### config.mk
export PLATFORM = ihp-sg13g2
export DESIGN_NAME = tx_frame_packer
export DESIGN_NICKNAME = d
export VERILOG_FILES = /design/src/rtl/tx_frame_packer.sv
export SDC_FILE = /design/constraint.sdc
export NUM_CORES = 1
export LEC_CHECK = 0
export BUFFER_PORTS_ARGS = -buffer_cell sg13g2_buf_4
export CORE_MARGIN = 22
export CORE_UTILIZATION = 55
export CTS_CLUSTER_DIAMETER = 60
export DETAILED_ROUTE_END_ITERATION = 10
export HOLD_SLACK_MARGIN = 0.1
export PLACE_DENSITY = 0.78
export SYNTH_ARGS = -nofsm -noshare
export SYNTH_HDL_FRONTEND = slang
export SYNTH_SLANG_ARGS = --single-unit
### constraint.sdc
create_clock -name aclk -period 2 [get_ports aclk]
set_input_delay 0.2 -clock aclk [delete_from_list [all_inputs] [get_ports aclk]]
set_output_delay 0.2 -clock aclk [all_outputs]
set_load 0.02 [all_outputs]
### src/rtl/tx_frame_packer.sv
// Byte-stream framer feeding the transmit async FIFO: preamble, header, packed payload, trailer.
// Optional CRC-16/CCITT-FALSE trailer word when TX_CRC_EN is defined.
module tx_frame_packer #(
    parameter logic [31:0] PREAMBLE  = 32'hAA55AA55,
    parameter logic [7:0]  SYNC      = 8'hD5,
    parameter int unsigned MAX_BYTES = 1024
) (
    input  logic        aclk,
    input  logic        reset,
    input  logic [7:0]  s_data,
    input  logic        s_valid,
    input  logic        s_last,
    output logic        s_ready,
    output logic [31:0] wr_data,
    output logic        fifo_wr_en,
    input  logic        fifo_full,
    output logic        busy,
    output logic        frame_done,
    output logic        err_overlen,
    output logic [7:0]  seq
);

    localparam int unsigned CNT_W  = 16;
    localparam int unsigned WORD_W = 32;
    localparam logic [CNT_W-1:0] MAX_CNT = CNT_W'(MAX_BYTES);
    localparam logic [7:0] TRL_TAG = 8'hC3;

    localparam logic [2:0] ST_IDLE = 3'd0;
    localparam logic [2:0] ST_PRE  = 3'd1;
    localparam logic [2:0] ST_HDR  = 3'd2;
    localparam logic [2:0] ST_PAY  = 3'd3;
    localparam logic [2:0] ST_TRL  = 3'd4;
    localparam logic [2:0] ST_DONE = 3'd5;
`ifdef TX_CRC_EN
    localparam logic [2:0] ST_CRC  = 3'd6;
`endif

    logic [2:0]        state_q, state_d;
    logic [7:0]        seq_q, seq_d;
    logic [WORD_W-1:0] pack_q, pack_d;
    logic [CNT_W-1:0]  count_q, count_d;
    logic              pending_q, pending_d;
    logic              final_q, final_d;
    logic [CNT_W-1:0]  count_inc;
    logic              want_wr;
`ifdef TX_CRC_EN
    logic [15:0]       crc_q, crc_d;

    // One byte of CRC-16/CCITT-FALSE, MSB first.
    function automatic logic [15:0] crc_step(input logic [15:0] crc_in, input logic [7:0] b);
        logic [15:0] c;
        c = crc_in ^ {b, 8'h00};
        for (int i = 0; i < 8; i++) begin
            c = c[15] ? ((c << 1) ^ 16'h1021) : (c << 1);
        end
        return c;
    endfunction
`endif

    assign count_inc = count_q + 16'd1;
    assign seq       = seq_q;

    // Next-state, packer and FIFO write port; a write completes only when fifo_full is low.
    always_comb begin
        state_d     = state_q;
        seq_d       = seq_q;
        pack_d      = pack_q;
        count_d     = count_q;
        pending_d   = pending_q;
        final_d     = final_q;
`ifdef TX_CRC_EN
        crc_d       = crc_q;
`endif
        want_wr     = 1'b0;
        s_ready     = 1'b0;
        wr_data     = '0;
        busy        = (state_q != ST_IDLE);
        frame_done  = 1'b0;
        err_overlen = 1'b0;

        case (state_q)
            ST_IDLE: begin
                if (s_valid) begin
                    state_d = ST_PRE;
                end
            end
            ST_PRE: begin
                want_wr = 1'b1;
                wr_data = PREAMBLE;
                if (!fifo_full) begin
                    state_d = ST_HDR;
                end
            end
            ST_HDR: begin
                want_wr   = 1'b1;
                wr_data   = {SYNC, seq_q, 16'h0000};
                pack_d    = '0;
                count_d   = '0;
                pending_d = 1'b0;
                final_d   = 1'b0;
`ifdef TX_CRC_EN
                crc_d     = 16'hFFFF;
`endif
                if (!fifo_full) begin
                    state_d = ST_PAY;
                end
            end
            ST_PAY: begin
                s_ready = !pending_q;
                if (pending_q) begin
                    want_wr = 1'b1;
                    wr_data = pack_q;
                    if (!fifo_full) begin
                        pending_d = 1'b0;
                        pack_d    = '0;
                        if (final_q) begin
                            state_d = ST_TRL;
                        end
                    end
                end else if (s_valid) begin
                    count_d = count_inc;
                    // Lane comes from the running count; each word starts at lane 0.
                    case (count_q[1:0])
                        2'd0:    pack_d[31:24] = s_data;
                        2'd1:    pack_d[23:16] = s_data;
                        2'd2:    pack_d[15:8]  = s_data;
                        default: pack_d[7:0]   = s_data;
                    endcase
`ifdef TX_CRC_EN
                    crc_d = crc_step(crc_q, s_data);
`endif
                    if (s_last || (count_inc == MAX_CNT)) begin
                        pending_d   = 1'b1;
                        final_d     = 1'b1;
                        err_overlen = !s_last;
                    end else if (count_q[1:0] == 2'd3) begin
                        pending_d = 1'b1;
                    end
                end
            end
            ST_TRL: begin
                want_wr = 1'b1;
                wr_data = {TRL_TAG, 8'h00, count_q};
                if (!fifo_full) begin
`ifdef TX_CRC_EN
                    state_d = ST_CRC;
`else
                    state_d = ST_DONE;
`endif
                end
            end
`ifdef TX_CRC_EN
            ST_CRC: begin
                want_wr = 1'b1;
                wr_data = {16'h0000, crc_q};
                if (!fifo_full) begin
                    state_d = ST_DONE;
                end
            end
`endif
            ST_DONE: begin
                frame_done = 1'b1;
                seq_d      = seq_q + 8'd1;
                state_d    = ST_IDLE;
            end
            default: begin
                state_d = ST_IDLE;
            end
        endcase

        fifo_wr_en = want_wr && !fifo_full;
    end

    // State registers; reset drops any partial frame.
    always_ff @(posedge aclk or posedge reset) begin
        if (reset) begin
            state_q   <= ST_IDLE;
            seq_q     <= '0;
            pack_q    <= '0;
            count_q   <= '0;
            pending_q <= 1'b0;
            final_q   <= 1'b0;
`ifdef TX_CRC_EN
            crc_q     <= 16'hFFFF;
`endif
        end else begin
            state_q   <= state_d;
            seq_q     <= seq_d;
            pack_q    <= pack_d;
            count_q   <= count_d;
            pending_q <= pending_d;
            final_q   <= final_d;
`ifdef TX_CRC_EN
            crc_q     <= crc_d;
`endif
        end
    end

endmodule
### ihp-sg13g2_excerpts/config.mk
# From ihp-sg13g2/config.mk (excerpt)
# A value set with ?= is a default, which the design's own settings replace.
export DONT_USE_CELLS += \
sg13g2_lgcp_1 \
sg13g2_sighold \
sg13g2_slgcp_1 \
sg13g2_dfrbp_2
export IO_PLACER_V ?= Metal2
export IO_PLACER_H ?= Metal3
export MIN_ROUTING_LAYER    ?= Metal2
export MAX_ROUTING_LAYER    ?= Metal5
### ihp-sg13g2_excerpts/tech.lef
# From ihp-sg13g2/lef/sg13g2_tech.lef (excerpt)
LAYER Metal1
  TYPE ROUTING ;
  DIRECTION HORIZONTAL ;
  PITCH 0.42 ;
  WIDTH 0.16 ;
END Metal1
LAYER Metal2
  TYPE ROUTING ;
  DIRECTION VERTICAL ;
  PITCH 0.48 ;
  WIDTH 0.20 ;
END Metal2
LAYER Metal3
  TYPE ROUTING ;
  DIRECTION HORIZONTAL ;
  PITCH 0.42 ;
  WIDTH 0.20 ;
END Metal3
LAYER Metal4
  TYPE ROUTING ;
  DIRECTION VERTICAL ;
  PITCH 0.48 ;
  WIDTH 0.20 ;
END Metal4
LAYER Metal5
  TYPE ROUTING ;
  DIRECTION HORIZONTAL ;
  PITCH 0.42 ;
  WIDTH 0.20 ;
END Metal5
# From ihp-sg13g2/lef/sg13g2_stdcell.lef (excerpt)
SITE CoreSite
  CLASS CORE ;
  SIZE 0.48 BY 3.78 ;
END CoreSite
### ihp-sg13g2_excerpts/setRC.tcl
# From ihp-sg13g2/setRC.tcl (excerpt)
# Resistance in kohm and capacitance in pF, per um of wire. Final timing uses extracted values instead.
set_layer_rc -layer Metal2 -resistance 2.53519E-03 -capacitance 1.69121E-04
set_layer_rc -layer Metal3 -resistance 1.54329E-03 -capacitance 1.82832E-04
set_layer_rc -layer Metal4 -resistance 6.31424E-04 -capacitance 1.66454E-04
set_layer_rc -layer Metal5 -resistance 6.84051E-04 -capacitance 8.57431E-05
set_wire_rc -signal -resistance 2.07259E-03 -capacitance 1.73072E-04
set_wire_rc -clock -resistance 2.48603E-03 -capacitance 1.44812E-04
### ihp-sg13g2_excerpts/cells.lib
/* Parts of the Liberty data used for synthesis and timing (excerpt, values as in the source). It
   holds, for a selection of cell families, the type with the most instances after synthesis (run
   1). It also covers part of the worst setup path after layout (run 1). Some of that path's arcs
   have their delay table, with only the index points near the path's slews and loads. Of an arc's
   conditions, only those that set its delay on the path are kept. Further tables are examples, with
   their first few index points only. Other cells, attributes and tables are omitted. */
/* ihp-sg13g2/lib/sg13g2_stdcell_typ_1p20V_25C.lib */
library (sg13g2_stdcell_typ_1p20V_25C) {
  delay_model : table_lookup;
  capacitive_load_unit (1,pf);
  leakage_power_unit : "1pW";
  time_unit : "1ns";
  voltage_unit : "1V";
  nom_temperature : 25;
  nom_voltage : 1.2;
  operating_conditions (sg13g2_stdcell_typ_1p20V_25C) {
    process : 1;
    temperature : 25;
    voltage : 1.2;
  }
  power_lut_template (POWER_7x7ds1) {
    variable_1 : input_transition_time;
    variable_2 : total_output_net_capacitance;
  }
  lu_table_template (TIMING_DELAY_7x7ds1) {
    variable_1 : input_net_transition;
    variable_2 : total_output_net_capacitance;
  }
  power_lut_template (passive_POWER_7x1ds1) {
    variable_1 : input_transition_time;
  }
  cell (sg13g2_a22oi_1) {
    area : 10.8486;
    pin (Y) {
      direction : "output";
      function : "!((A1*A2)+(B1*B2))";
      max_capacitance : 0.3;
      timing () {
        related_pin : "A2";
        timing_sense : negative_unate;
        timing_type : combinational;
        when : "(A1 * B1)";
        cell_fall (TIMING_DELAY_7x7ds1) {
          index_1 ("0.0186, 0.0966, 0.174, 0.3294");
          index_2 ("0.001, 0.0234, 0.039");
          values ( \
            "0.0483823, 0.143352, 0.207556", \
            "0.0785711, 0.180684, 0.24529", \
            "0.0991092, 0.213344, 0.280313", \
            "0.128457, 0.267354, 0.341973" \
          );
        }
      }
    }
    pin (A1) {
      direction : "input";
      capacitance : 0.00310361;
    }
    pin (A2) {
      direction : "input";
      capacitance : 0.00309569;
    }
    pin (B1) {
      direction : "input";
      capacitance : 0.00303787;
    }
    pin (B2) {
      direction : "input";
      capacitance : 0.00301539;
    }
  }
  cell (sg13g2_buf_1) {
    area : 7.2576;
    pin (X) {
      direction : "output";
      function : "A";
      max_capacitance : 0.3;
      timing () {
        related_pin : "A";
        timing_sense : positive_unate;
        timing_type : combinational;
        cell_rise (TIMING_DELAY_7x7ds1) {
          index_1 ("0.3294, 0.6408");
          index_2 ("0.001, 0.0234");
          values ( \
            "0.132908, 0.202704", \
            "0.172056, 0.249008" \
          );
        }
      }
    }
    pin (A) {
      direction : "input";
      capacitance : 0.00226339;
    }
  }
  cell (sg13g2_buf_4) {
    area : 14.5152;
    pin (X) {
      direction : "output";
      function : "A";
      max_capacitance : 1.2;
      timing () {
        related_pin : "A";
        timing_sense : positive_unate;
        timing_type : combinational;
        cell_rise (TIMING_DELAY_7x7ds1) {
          index_1 ("0.0186, 0.0966");
          index_2 ("0.001, 0.0936, 0.156");
          values ( \
            "0.0708627, 0.146472, 0.190494", \
            "0.112562, 0.189354, 0.233147" \
          );
        }
      }
    }
    pin (A) {
      direction : "input";
      capacitance : 0.00370215;
    }
  }
  cell (sg13g2_dfrbpq_1) {
    area : 48.9888;
    cell_leakage_power : 510.516;
    pin (Q) {
      direction : "output";
      function : "IQ";
      max_capacitance : 0.3;
      timing () {
        related_pin : "CLK";
        timing_sense : non_unate;
        timing_type : rising_edge;
        cell_rise (TIMING_DELAY_7x7ds1) {
          index_1 ("0.0186, 0.0966");
          index_2 ("0.001, 0.0234, 0.039");
          values ( \
            "0.156312, 0.221556, 0.264872", \
            "0.193883, 0.259702, 0.303134" \
          );
        }
      }
    }
    pin (CLK) {
      direction : "input";
      capacitance : 0.00276968;
      internal_power () {
        rise_power (passive_POWER_7x1ds1) {
          index_1 ("0.0186, 0.0966, 0.174");
          values ( \
            "0.0110468, 0.0106605, 0.0106869" \
          );
        }
      }
    }
    pin (D) {
      direction : "input";
      capacitance : 0.00141962;
    }
    pin (RESET_B) {
      direction : "input";
      capacitance : 0.00508666;
    }
    ff (IQ,IQN) {
      clear : "RESET_B'";
      clocked_on : "CLK";
      next_state : "D";
    }
  }
  cell (sg13g2_inv_1) {
    area : 5.4432;
    pin (Y) {
      direction : "output";
      function : "!(A)";
      max_capacitance : 0.3;
      timing () {
        related_pin : "A";
        timing_sense : negative_unate;
        timing_type : combinational;
        cell_rise (TIMING_DELAY_7x7ds1) {
          index_1 ("0.0186, 0.0966");
          index_2 ("0.001, 0.0234");
          values ( \
            "0.0205647, 0.0848969", \
            "0.0398334, 0.127379" \
          );
        }
      }
    }
    pin (A) {
      direction : "input";
      capacitance : 0.00286745;
    }
  }
  cell (sg13g2_mux2_1) {
    area : 18.144;
    cell_leakage_power : 246.339;
    pin (X) {
      direction : "output";
      function : "(!S*A0)+(S*A1)";
      max_capacitance : 0.3;
      internal_power () {
        related_pin : "S";
        rise_power (POWER_7x7ds1) {
          index_1 ("0.0186, 0.0966");
          index_2 ("0.001, 0.0234, 0.039");
          values ( \
            "0.00907677, 0.00945737, 0.00948487", \
            "0.00898543, 0.00934673, 0.00940513" \
          );
        }
      }
    }
    pin (A0) {
      direction : "input";
      capacitance : 0.00278055;
    }
    pin (A1) {
      direction : "input";
      capacitance : 0.00288461;
    }
    pin (S) {
      direction : "input";
      capacitance : 0.00505031;
    }
  }
  cell (sg13g2_nor2b_1) {
    area : 9.072;
    pin (Y) {
      direction : "output";
      function : "!(A+!B_N)";
      max_capacitance : 0.3;
      timing () {
        related_pin : "B_N";
        timing_sense : positive_unate;
        timing_type : combinational;
        cell_rise (TIMING_DELAY_7x7ds1) {
          index_1 ("0.0966, 0.174, 0.3294");
          index_2 ("0.001, 0.0234, 0.039, 0.0648, 0.108");
          values ( \
            "0.105429, 0.236985, 0.327056, 0.475574, 0.724119", \
            "0.126989, 0.258726, 0.348764, 0.49739, 0.746092", \
            "0.15766, 0.290193, 0.380441, 0.529099, 0.777586" \
          );
        }
      }
    }
    pin (A) {
      direction : "input";
      capacitance : 0.00292348;
    }
    pin (B_N) {
      direction : "input";
      capacitance : 0.00226593;
    }
  }
  cell (sg13g2_o21ai_1) {
    area : 9.072;
    cell_leakage_power : 126.64;
    pin (Y) {
      direction : "output";
      function : "!((A1+A2)*B1)";
      max_capacitance : 0.3;
    }
    pin (A1) {
      direction : "input";
      capacitance : 0.00337155;
    }
    pin (A2) {
      direction : "input";
      capacitance : 0.0033406;
    }
    pin (B1) {
      direction : "input";
      capacitance : 0.00320963;
    }
  }
}
# Word level (Yosys, flattened, before mapping)
# Index checks and enable logic that the tools add are counted.
[word_totals]
ff_bits = 61
input_bits = 13
output_inout_bits = 45
[classes]
n_addsub = 2
eq_ne = 25
muxes = 39
n_reduce_logical = 18
[op_table]
columns = ["operator", "count"]
rows = [
  ["$mux 32", 4],
  ["$pmux 32 s4", 1],
  ["$pmux 32 s2", 1],
  ["$mux 16", 2],
  ["$mux 8", 4],
  ["$pmux 16 s2", 1],
  ["$mux 3", 7],
  ["$ne 2x2->1 const B", 10],
  ["$reduce_and 4->1", 5],
  ["$add 16x1->16 const B", 1],
  ["$eq 16x11->1 const B", 1],
  ["$mux 1", 15],
  ["$pmux 3 s5", 1],
  ["$ne 3x2->1 const B", 3],
  ["$ne 3x3->1 const B", 3],
  ["$add 8x1->8 const B", 1],
  ["$reduce_and 7->1", 1],
  ["$eq 3x2->1 const B", 2],
  ["$eq 3x3->1 const B", 2],
  ["$pmux 1 s2", 3],
  ["$reduce_or 3->1", 2],
  ["$eq 2x2->1 const B", 2],
  ["$eq 3x1->1 const B", 1],
  ["$logic_not 1->1", 3],
  ["other kinds (8)", 8],
]

# Logic depth before layout (Yosys ltp)
# Gate-level depths: netlist (run 1).
[depth]
ltp_word = 7
depth_mapped = 8
depth_no_buf = 5

# Worst setup path before layout (run 1)
# No wires, ideal clock.
[synth_timing]
path_kind = "register -> output"
start = "reg count_q[1]"
end = "out err_overlen"
t_arrival_ns = 1.075
t_required_ns = 1.800
path_slack_ns = 0.725
path_stages_with_launch = 6
n_path_buf = 1
cell_sequence = "dfrbpq_1 -> buf_8 -> nand4_1 -> nor3_2 -> nand2_2 -> nor3_1"
[synth_between]
elab_chain_len = 7
[synth_lines]
columns = ["item", "line_no", "rtl"]
rows = [
  ["start, declared", "41", "logic [CNT_W-1:0] count_q, count_d;"],
  ["start signal, assigned", "190", "count_q <= count_d;"],
  ["$add 16x1->16", "60", "assign count_inc = count_q + 16'd1;"],
  ["$eq 16x11->1", "132", "if (s_last || (count_inc == MAX_CNT)) begin"],
  ["$logic_or 1x1->1", "132", ""],
  ["$mux 1", "132", ""],
  ["$mux 1", "120", "end else if (s_valid) begin"],
  ["$mux 1", "110", "if (pending_q) begin"],
  ["$mux 1", "81", "case (state_q)"],
  ["end, declared", "19", "output logic err_overlen,"],
]
# No other way between the ends.

# Final worst setup path (run 1)
[layout_timing]
start = "reg state_q[1]"
end = "out wr_data[17]"
[layout_between]
elab_chain_len = 2
elab_cells_between_ends = 5
cone_classes = "4 x eq/ne; 1 x mux"
[layout_lines]
columns = ["item", "line_no", "rtl"]
rows = [
  ["start, declared", "38", "logic [2:0] state_q, state_d;"],
  ["start signal, assigned", "187", "state_q <= state_d;"],
  ["$eq 3x3->1 (tied with other cells)", "81", ""],
  ["$pmux 32 s4 *", "81", ""],
  ["end, declared", "14", "output logic [31:0] wr_data,"],
]
# Mark *: on every way between the ends. The rest lies on a longest branch, timed or not.

# Cells and area after synthesis (run 1), for the excerpt's cell types
[synth_cell_usage]
columns = ["cell_type", "count", "area_um2"]
rows = [
  ["dfrbpq_1", 61, 2988.3],
  ["mux2_1", 35, 635.0],
  ["o21ai_1", 28, 254.0],
  ["inv_1", 24, 130.6],
  ["a22oi_1", 18, 195.3],
  ["buf_1", 12, 87.1],
  ["nor2b_1", 6, 54.4],
  ["buf_4", 2, 29.0],
  ["types not in the excerpt (24)", 163, 1665.6],
  ["total", 349, 6039.5],
]

# Slew, load and delay along the final worst setup path (run 1)
# Loads are pin plus wire capacitance. Wire resistance can move a delay away from a plain table lookup.
[layout_path_start]
path_kind = "register -> output"
launch_clk_at_ns = 0.3288
[layout_arcs]
columns = ["cell_type", "arc", "edges", "wire_delay_in_ns", "input_transition_ns", "fanout", "load_cap_pF", "arc_delay_ns"]
rows = [
  ["dfrbpq_1", "CLK->Q", "rise->rise", 0.0000, 0.0322, 8, 0.0329, 0.2544],
  ["nor2b_1", "B_N->Y", "rise->rise", 0.0005, 0.1389, 5, 0.0212, 0.2355],
  ["nor2b_1", "B_N->Y", "rise->rise", 0.0002, 0.1898, 7, 0.0412, 0.3642],
  ["buf_1", "A->X", "rise->rise", 0.0001, 0.3479, 4, 0.0228, 0.2034],
  ["a22oi_1", "A2->Y", "rise->fall", 0.0001, 0.1028, 1, 0.0036, 0.0922],
  ["inv_1", "A->Y", "fall->rise", 0.0000, 0.0676, 1, 0.0055, 0.0484],
  ["buf_4", "A->X", "rise->rise", 0.0000, 0.0384, 1, 0.0258, 0.1016],
]
[layout_path_end]
t_arrival_ns = 1.6297
t_required_ns = 1.8000
path_slack_ns = 0.1703

==> impl_metrics.py, run 1 <==
metrics = {
    "floorplanning": {
        "dieArea_um2": 22140,
        "row_count": 27,
        "fp.dieH_um": 148.8,
        "taps": 0,
        "die-width_um": 148.8,
        "initial_core_util": 0.5656,
        "io_pins": 58,
        "fp.coreArea_um2": 10680,
    },
    "timing": {
        "drv_slew": 0,
        "clock_skew_ns": 0.006296,
        "tightest_slew_ns": 0.3566,
        "fin_crit_ns": 1.830,
        "timing.final.hold_violations": 0,
        "finalCritPeriodShare": 0.9149,
        "maxSlewHeadroom": 0.8578,
        "drv_fanout": 1,
        "whs_ns": 0.1145,
        "setup_slack_ns": 0.1703,
        "setup_tns_ns": 0,
        "rsz0062_at_grt": "false",
        "max_freq_ghz": 0.5465,
        "setup_viol_count_final": 0,
    },
    "critical_path": {
        "required_ns": 1.80,
        "critPathMaxStageDelay_ns": 0.36,
        "crit_arrival_ns": 1.63,
        "r2r_setup_slack_ns": 0.43,
        "critPathSlowestCell": "nor2b_1",
        "path_cells": "nor2b_1 > nor2b_1 > buf_1 > a22oi_1 > inv_1 > buf_4",
        "cp_top_family": "simple AND/OR/NAND/NOR gates",
        "crit_fanout": 8,
        "path_buf_inv": 3,
        "cp-end-kind": "output port",
        "critical_path_class": "register to output port",
        "start_kind": "register",
        "path_common_cell": "nor2b_1",
    },
    "cells_and_area": {
        "nets": 457,
        "antennaDiodeCount": 0,
        "drive_gt1_frac": 0.1978,
        "area_growth_pct": 21.60,
        "final_util": 0.6877,
        "nFillCells": 498,
    },
    "drt": {
        "routed_wl_um": 12410,
        "viasPerCell": 6.321,
        "wl_per_cell_um": 27.88,
        "ant_nets": 0,
        "drt_iter0_markers": 230,
        "first_pass_iters": 4,
        "vias": 2813,
        "drc": 0,
    },
    "cts": {
        "cts_setup_buffers": 0,
        "htreeDepth": 4,
        "clkSinkCount": 61,
        "clock_latency_ns": 0.33,
        "cts-root-buf": "buf_4",
        "clk_path_buf_depth": 2,
        "numCtsBuffers": 17,
        "cts_tree": "built",
        "clkTransAtPathRegs_ns": 0.03,
    },
    "placed_design": {
        "place_ws_ns": 0.4718,
        "dp_hpwl_um": 9799,
        "port_buffers": 57,
        "gp_congestion": 0.5351,
    },
    "global_routing": {
        "grt_max_degree": 17,
        "grt_pass1_vias": 2816,
        "grt_antenna_before_repair": 0,
        "grt_usage": 0.07888,
        "grt_pass1_wl_um": 19240,
        "grt.overflow.total": 0,
    },
    "synth": {
        "synth_area_leader_cell": "dfrbpq_1",
        "syn_nets": 362,
        "ys_seq_elements": 61,
        "ys_types": 32,
        "synth_seq_area_share": 0.4948,
        "yosysMostFrequentCell": "dfrbpq_1",
        "netlist_instances": 349,
        "synth_common_cells": "61 x dfrbpq_1, 35 x mux2_1, 28 x nand2_1, 28 x o21ai_1, 24 x inv_1",
        "synth-main-ff-cell": "dfrbpq_1",
        "syn_area_per_cell_um2": 17.31,
        "yosys_warnings": 1,
        "yosys-top-cells-area": "dfrbpq_1 49%, mux2_1 11%, o21ai_1 4.2%, a21o_1 3.8%, nand2_1 3.4%",
        "syn-cell-area_um2": 6040,
        "synth_top_area_frac": 0.4948,
    },
    "power": {
        "leakagePower_nw": 263.0,
        "ir_drop_v": 0.007726,
        "p_per_area_nw_per_um2": 671.4,
    },
    "status": {
        "outcome": "finished, violations left",
        "violations": "fanout limit",
    },
    "worst_hold_path": {
        "hold_path.class": "primary input to register",
    },
    "job": {
        "maxCapViolCount": 0,
    },
}
-- state kept, by name, indices dropped and copies added (netlist names) --
register,count
seq,8
pending_q,1
state_q,3
pack_q,32
final_q,1
count_q,16
-- routing by layer --
| layer | share of wire | vias to the layer above | routed length [um] | track usage |
|---|---|---|---|---|
| Metal5 | 0 | - | 0 | 0 |
| Metal4 | 0.032 | 0 | 391 | 0 |
| Metal3 | 0.42 | 61 | 5215 | 0.1192 |
| Metal2 | 0.55 | 1308 | 6799 | 0.2074 |
| Metal1 | - | 1444 | - | - |
-- power breakdown --
part / total [mW] / internal, mW / switching, mW
clock: 0.944 / 0.606 / 0.338
combinational: 1.72 / 0.828 / 0.892
sequential: 2.27 / 2.12 / 0.151
total: 4.93 / 3.55 / 1.38
-- tightest hold or removal path, cell delays in order --
cell and delay (ns):
buf_4 0.08, inv_1 0.04, nand2_1 0.03, o21ai_1 0.05
-- final timing paths --
path                            cells past startpoint       start           to
worst min-delay path                                4   fifo_full   state_q[0]
worst max register to register                      7  state_q[1]   pack_q[25]
worst max-delay path                                6  state_q[1]  wr_data[17]
max in group asynchronous                           5       reset   pack_q[20]
worst min register to register                      1      seq[7]       seq[7]
min in group asynchronous                           2       reset    pack_q[6]
-- layout by cell type (no fill, tap or decap), drive strengths merged, types with 7 or more instances in the layout --
cell,netlist,final
inv,24,27
nand2b,9,9
nor3,7,7
a21oi,24,24
dfrbpq,61,61
o21ai,28,28
and2,12,12
a22oi,18,18
nor2,21,21
nand3,10,10
mux2,35,35
a21o,18,18
nand2,30,30
buf,19,111
-- cells by family after synthesis --
logic type | share of synthesized area
simple gates | 0.1628
compound gates | 0.1528
flops | 0.4948
buf+inv | 0.05798
mux | 0.1051
xor+xnor | 0.02644
-- final cells by class --
class | count | area, um2 | share of cell area
sequential | 61 | 2988 | 0.4069
clock inverter | 3 | 16.33 | 0.002223
timing repair buffer | 95 | 1116 | 0.1519
multi-input combinational | 245 | 2702 | 0.3678
inverter | 24 | 130.6 | 0.01779
clock buffer | 17 | 391.9 | 0.05336
-- stage by stage --
stage                     total power, mW  instances  area [um2]
after floorplan                     3.445        349        6040
after global placement              3.961        424        6920
after detailed placement            3.999        424        6920
after CTS                           4.947        445        7345
after global routing                5.143        445        7345
final                               4.931        445        7345
-- repair_timing --
item,in CTS,in global routing
gates resized for setup,0,0
endpoints found under the hold margin,1,0
hold buffers,1,0
(Power assumes the default switching activity.)
==> run 2, diff against run 1 <==
--- a/config.mk
+++ b/config.mk
@@ -5,13 +5,15 @@
 export SDC_FILE = /design/constraint.sdc
 export NUM_CORES = 1
 export LEC_CHECK = 0
+export ABC_AREA = 1
 export BUFFER_PORTS_ARGS = -buffer_cell sg13g2_buf_4
+export CAP_MARGIN = 20
 export CORE_MARGIN = 22
 export CORE_UTILIZATION = 55
 export CTS_CLUSTER_DIAMETER = 60
 export DETAILED_ROUTE_END_ITERATION = 10
 export HOLD_SLACK_MARGIN = 0.1
-export PLACE_DENSITY = 0.78
+export PLACE_DENSITY = 0.79
 export SYNTH_ARGS = -nofsm -noshare
 export SYNTH_HDL_FRONTEND = slang
 export SYNTH_SLANG_ARGS = --single-unit
==> run 2 against run 1 <==
Net effect:
- the run still ends with fanout limit unresolved
- via count up 4.2%
- clock power fell by 0.7%
- utilization is 2.8 points higher
- final cell count is 8.8% higher
- synthesized area is 6.6% lower
- largest cell class unchanged
- highest routed layer is now Metal5
==> impl_metrics.py, run 2 <==
metrics = {
    "floorplanning": {
        "fp.dieH_um": 145.3,
        "fp.coreArea_um2": 9907,
        "initial_core_util": 0.5696,
        "row_count": 26,
        "dieArea_um2": 21110,
        "taps": 0,
        "die-width_um": 145.3,
        "io_pins": 58,
    },
    "global_routing": {
        "grt_max_degree": 17,
        "grt_pass1_vias": 2905,
        "grt.overflow.total": 0,
        "grt_antenna_before_repair": 0,
        "grt_pass1_wl_um": 18750,
        "grt_usage": 0.07846,
    },
    "drt": {
        "viasPerCell": 6.054,
        "routed_wl_um": 12150,
        "wl_per_cell_um": 25.09,
        "drc": 0,
        "drt_iter0_markers": 185,
        "highest_layer": "Metal5",
        "ant_nets": 0,
        "wl_metal2_um": 6367,
        "vias": 2930,
        "wl_metal4_um": 526,
        "first_pass_iters": 4,
        "dr_wl_metal3_um": 5230,
    },
    "cts": {
        "clk_path_buf_depth": 2,
        "numCtsBuffers": 17,
        "htreeDepth": 4,
        "clock_latency_ns": 0.33,
        "cts-root-buf": "buf_4",
        "clkTransAtPathRegs_ns": 0.03,
        "cts_tree": "built",
        "clkSinkCount": 61,
        "cts_hold_buf": 0,
    },
    "cells_and_area": {
        "nets": 496,
        "area_growth_pct": 25.72,
        "largest_register_ffs": 32,
        "final_util": 0.7161,
        "largest-register": "pack_q",
        "nFillCells": 492,
        "register_area_um2": 2994,
        "mostFrequentLayoutCells": "80 x o21ai_1, 78 x nand2_1, 58 x buf_4, 58 x dfrbpq_1, 51 x inv_1",
        "multiInputGateArea_um2": 2297,
        "final_common_cell": "o21ai_1",
        "design_area_um2": 7094,
        "antennaDiodeCount": 0,
        "drive_gt1_frac": 0.2045,
    },
    "critical_path": {
        "regToRegEndpoint": "pack_q[19]",
        "cp-end-kind": "output port",
        "rr_startpoint": "state_q[1]",
        "critical_path_class": "register to output port",
        "r2r_setup_slack_ns": 0.39,
        "start_kind": "register",
        "crit_arrival_ns": 1.76,
        "required_ns": 1.80,
        "reg2reg_depth": 9,
        "crit_fanout": 6,
    },
    "worst_hold_path": {
        "min_from": "s_data[0]",
        "whs_path_depth": 3,
        "hold_path.class": "primary input to register",
        "hold_end": "pack_q[8]",
    },
    "synth": {
        "yosys_warnings": 1,
        "ys_seq_elements": 61,
        "synth_area_leader_cell": "dfrbpq_1",
        "syn-cell-area_um2": 5643,
        "synth-compound-area-share": 0.1836,
        "yosys-top-cells-area": "dfrbpq_1 53%, o21ai_1 13%, nand2_1 10%, inv_1 4.6%, a21oi_1 3.7%",
        "ys_types": 25,
        "synth_seq_area_share": 0.5296,
        "yosys.area_share.simple": 0.1955,
        "synth-xor-area-share": 0.02572,
        "synth_top_area_frac": 0.5296,
        "syn_nets": 391,
        "synth-main-ff-cell": "dfrbpq_1",
        "netlist_instances": 378,
        "syn_area_per_cell_um2": 14.93,
        "synth_common_cells": "80 x o21ai_1, 78 x nand2_1, 61 x dfrbpq_1",
        "synth_comb_area_leader": "simple AND/OR/NAND/NOR gates",
        "yosysMostFrequentCell": "o21ai_1",
        "synthMuxAreaShare": 0,
    },
    "placed_design": {
        "place_ws_ns": 0.3290,
        "dp_hpwl_um": 9389,
        "port_buffers": 57,
        "gp_congestion": 0.5381,
        "placed_area_um2": 6603,
    },
    "timing": {
        "clock_skew_ns": 0.006388,
        "drv_slew": 0,
        "whs_ns": 0.1271,
        "setup_slack_ns": 0.03739,
        "maxSlewHeadroom": 0.8787,
        "timing.final.hold_violations": 0,
        "tightest_slew_ns": 0.3041,
        "drv_fanout": 1,
        "max_freq_ghz": 0.5095,
        "setup_viol_count_final": 0,
        "finalCritPeriodShare": 0.9813,
        "fin_crit_ns": 1.963,
    },
    "power": {
        "p_per_area_nw_per_um2": 623.7,
        "ir_drop_v": 0.006933,
        "leakagePower_nw": 219.2,
    },
    "status": {
        "violations": "fanout limit",
        "outcome": "finished, violations left",
    },
    "job": {
        "maxCapViolCount": 0,
    },
}
-- run 2: cell count changes after synthesis, sizes merged, moves of 5 or more --
cell,previous run,this run
a21o,18,6
mux2,35,0
and2,12,1
a22oi,18,1
or2,5,0
nor2b,6,0
buf,19,10
nand2,30,85
inv,24,51
nand2b,9,1
o21ai,28,80
-- run 2: kinds of logic after synthesis --
kind of cell,after synthesis
compound gates,111
xor+xnor,10
simple gates,135
flops,61
buf+inv,61
-- run 2: stage by stage --
stage	instances	power (mW)	setup TNS, ns
2_1_floorplan	378	2.888	0
3_3_place_gp	455	3.468	0
3_5_place_dp	455	3.497	0
4_1_cts	476	4.442	0
5_1_grt	484	4.625	-0.08654
6_report	484	4.425	0
-- run 2: layer usage --
layer / global-route usage / up-vias
Metal5: 0 / -
Metal2: 0.2006 / 1343
Metal1: - / 1499
Metal3: 0.1227 / 86
Metal4: 0 / 2
-- run 2: worst max path at each step --
stage,startpoint,to,slack (ns)
after floorplan,reset,count_q[0],0.52
after global placement,count_q[2],err_overlen,0.39
after CTS,count_q[2],err_overlen,0.02
after detailed placement,count_q[2],err_overlen,0.33
final,count_q[7],err_overlen,0.04
after global routing,count_q[7],err_overlen,-0.09
-- run 2: power breakdown --
part	total (mW)	internal (mW)	switching (mW)
registers	2.13	2.01	0.121
logic	1.36	0.510	0.849
clock network	0.937	0.605	0.332
-- run 2: what timing repair did --
| action | in CTS | in global routing |
|---|---|---|
| setup endpoints to repair | 1 | 1 |
| pin swaps | 1 | 4 |
| setup buffers | 1 | 8 |
| gates cloned | 0 | 0 |
| resized for setup | 0 | 5 |
| hold endpoints to repair | 0 | 0 |
-- run 2: final cells by class --
cell class / count / area share
repair buffers: 96 / 0.1568
clock inverters: 3 / 0.002302
multi-input cells: 256 / 0.3238
flip-flops and latches: 61 / 0.4220
inverters: 51 / 0.03990
clock buffers: 17 / 0.05524
-- run 2: critical path, stage by stage, from the launching register on --
cell	delay (ns)
dfrbpq_1	0.24
nand2_1	0.08
nor3_1	0.20
nand3_1	0.19
nor3_2	0.16
buf_1	0.11
nand4_1	0.11
nand2_2	0.08
nand2_2	0.08
nor3_2	0.08
buf_4	0.12
==> run 3, diff against run 2 <==
--- a/config.mk
+++ b/config.mk
@@ -9,11 +9,12 @@
 export BUFFER_PORTS_ARGS = -buffer_cell sg13g2_buf_4
 export CAP_MARGIN = 20
 export CORE_MARGIN = 22
-export CORE_UTILIZATION = 55
+export CORE_UTILIZATION = 57
+export CTS_BUF_LIST = sg13g2_buf_2 sg13g2_buf_4 sg13g2_buf_8
 export CTS_CLUSTER_DIAMETER = 60
 export DETAILED_ROUTE_END_ITERATION = 10
 export HOLD_SLACK_MARGIN = 0.1
-export PLACE_DENSITY = 0.79
+export PLACE_DENSITY = 0.82
 export SYNTH_ARGS = -nofsm -noshare
 export SYNTH_HDL_FRONTEND = slang
 export SYNTH_SLANG_ARGS = --single-unit
==> run 3 against run 2 <==
Net effect:
- the run still ends with fanout limit unresolved
- flip-flop and latch count unchanged
- hold slack got worse by 0.0037 ns
- cell area increased by 0.31%
- clock skew decreased by 0.0018 ns
- non-clock buffer count increased by 3
- critical path depth unchanged
- count of clock-buffer cells in the layout unchanged
- fmax increased by 1.5%
==> impl_metrics.py, run 3 (synthesis results as in run 2) <==
metrics = {
    "status": {
        "outcome": "finished, violations left",
        "violations": "fanout limit",
    },
    "drt": {
        "routed_wl_um": 12220,
        "vias": 2965,
        "drt_iter0_markers": 127,
        "drc": 0,
        "first_pass_iters": 4,
        "ant_nets": 0,
        "wl_per_cell_um": 25.08,
        "viasPerCell": 6.088,
    },
    "cts": {
        "clkSinkCount": 61,
        "numCtsBuffers": 17,
        "cts-root-buf": "buf_4",
        "clk_path_buf_depth": 2,
        "clock_latency_ns": 0.33,
        "cts_tree": "built",
        "clkTransAtPathRegs_ns": 0.03,
        "htreeDepth": 4,
        "cts_hold_buf": 0,
    },
    "global_routing": {
        "grt_usage": 0.08407,
        "use_metal3": 0.1361,
        "grt_pass1_wl_um": 18750,
        "grt-busiest-layer": "Metal2",
        "grt_pass1_vias": 2902,
        "gr-usage-metal2": 0.2089,
        "grt.overflow.total": 0,
        "grt_antenna_before_repair": 0,
        "grt_util_metal4": 0.0002334,
        "grt_max_degree": 17,
    },
    "floorplanning": {
        "fp.coreArea_um2": 9765,
        "row_count": 26,
        "die-width_um": 143.5,
        "fp.dieH_um": 143.5,
        "initial_core_util": 0.5779,
        "taps": 0,
        "io_pins": 58,
        "dieArea_um2": 20590,
    },
    "timing": {
        "max_freq_ghz": 0.5174,
        "maxSlewHeadroom": 0.8752,
        "setup_viol_count_final": 0,
        "whs_ns": 0.1234,
        "finalCritPeriodShare": 0.9664,
        "tightest_slew_ns": 0.3129,
        "timing.final.hold_violations": 0,
        "drv_fanout": 1,
        "clock_skew_ns": 0.004624,
        "setup_tns_ns": 0,
        "drv_slew": 0,
        "fin_crit_ns": 1.933,
    },
    "power": {
        "ir_drop_v": 0.01034,
        "total_power_mw": 4.458,
        "power_frac_seq": 0.477,
        "intPower_mw": 3.129,
        "combPwrFrac": 0.310,
        "p_per_area_nw_per_um2": 626.4,
        "leakagePower_nw": 214.1,
        "clkPwrFrac": 0.212,
        "p_sw_mw": 1.329,
        "swShare": 0.2981,
    },
    "critical_path": {
        "critical_path_class": "register to output port",
        "start_kind": "register",
        "crit_arrival_ns": 1.73,
        "required_ns": 1.80,
        "crit_fanout": 5,
        "cp-end-kind": "output port",
    },
    "cells_and_area": {
        "largest-register": "pack_q",
        "antennaDiodeCount": 0,
        "drive_gt1_frac": 0.2033,
        "area_growth_pct": 26.11,
        "mostFrequentLayoutCells": "80 x o21ai_1, 78 x nand2_1, 59 x dfrbpq_1, 58 x buf_4, 51 x inv_1",
        "fin_cells": 487,
        "multiInputGateArea_um2": 2297,
        "nets": 499,
        "final_common_cell": "o21ai_1",
        "largest_register_ffs": 32,
        "register_area_um2": 2992,
        "nFillCells": 453,
    },
    "worst_hold_path": {
        "hold_path.class": "primary input to register",
    },
    "placed_design": {
        "gp_congestion": 0.5403,
        "dp.cells": 455,
        "port_buffers": 57,
        "dp_hpwl_um": 9598,
    },
    "job": {
        "maxCapViolCount": 0,
    },
}
[run 3: changes by cell type in the layout (fill, tap and decap cells not counted), sizes merged]
cell  change
buf       +3
[run 3: path summary, 6_finish.rpt]
check                           start           to  slack (ns)  depth (start not counted)
max in group asynchronous       reset  count_q[14]        1.27                          4
hold reg to reg            pack_q[13]   pack_q[13]        0.29                          2
min in group asynchronous       reset   pack_q[30]        0.18                          2
hold / removal              s_data[7]   pack_q[15]        0.12                          3
setup / recovery           count_q[0]  err_overlen        0.07                         10
setup reg to reg           state_q[0]       seq[7]        0.41                          9
[run 3: repair_timing]
item | in CTS | in global routing
setup buffers | 2 | 10
pin swaps | 2 | 6
gates cloned | 0 | 0
resized for setup | 0 | 6
endpoints found under the hold margin | 0 | 0
endpoints found under the setup margin | 1 | 23
[run 3: stage by stage]
| step | util | setup slack [ns] | cell area (um2) |
|---|---|---|---|
| 2_1_floorplan | - | 0.5217 | 5643 |
| 3_3_place_gp | 0.6760 | 0.3804 | 6601 |
| 3_5_place_dp | 0.6760 | 0.3197 | 6601 |
| 4_1_cts | 0.7192 | 0.009676 | 7024 |
| 5_1_grt | 0.7287 | -0.05164 | 7116 |
| 6_report | 0.7287 | 0.06728 | 7116 |
[run 3: final cells by class]
class	instances	area share
Sequential cell	61	0.4204
Clock buffer	17	0.05507
Clock inverter	3	0.002295
Multi-Input combinational cell	256	0.3228
Inverter	51	0.03978
Timing Repair Buffer	99	0.1596
[run 3: power by group through the flow]
stage / Combinational (mW) / Sequential (mW) / Clock [mW]
5_1_grt: 1.51 / 2.15 / 1.01
3_5_place_dp: 1.37 / 2.14 / 0
2_1_floorplan: 0.772 / 2.12 / 0
4_1_cts: 1.38 / 2.12 / 0.961
6_report: 1.38 / 2.13 / 0.947
3_3_place_gp: 1.35 / 2.13 / 0
[run 3: layer usage]
layer,share of wire,vias to the layer above,wire (um)
Metal1,-,1512,-
Metal2,0.52,1370,6339
Metal3,0.44,73,5390
Metal4,0.033,10,399
Metal5,0.0070,-,86
[run 3: worst max-delay path: stages, from the launching register on]
cell      delay (ns)
dfrbpq_2        0.21
nand3_1         0.13
nor3_2          0.15
nand3_1         0.16
nor3_2          0.15
buf_1           0.10
nand4_1         0.10
nand2_2         0.07
nand2_2         0.07
nor3_1          0.11
buf_4           0.14
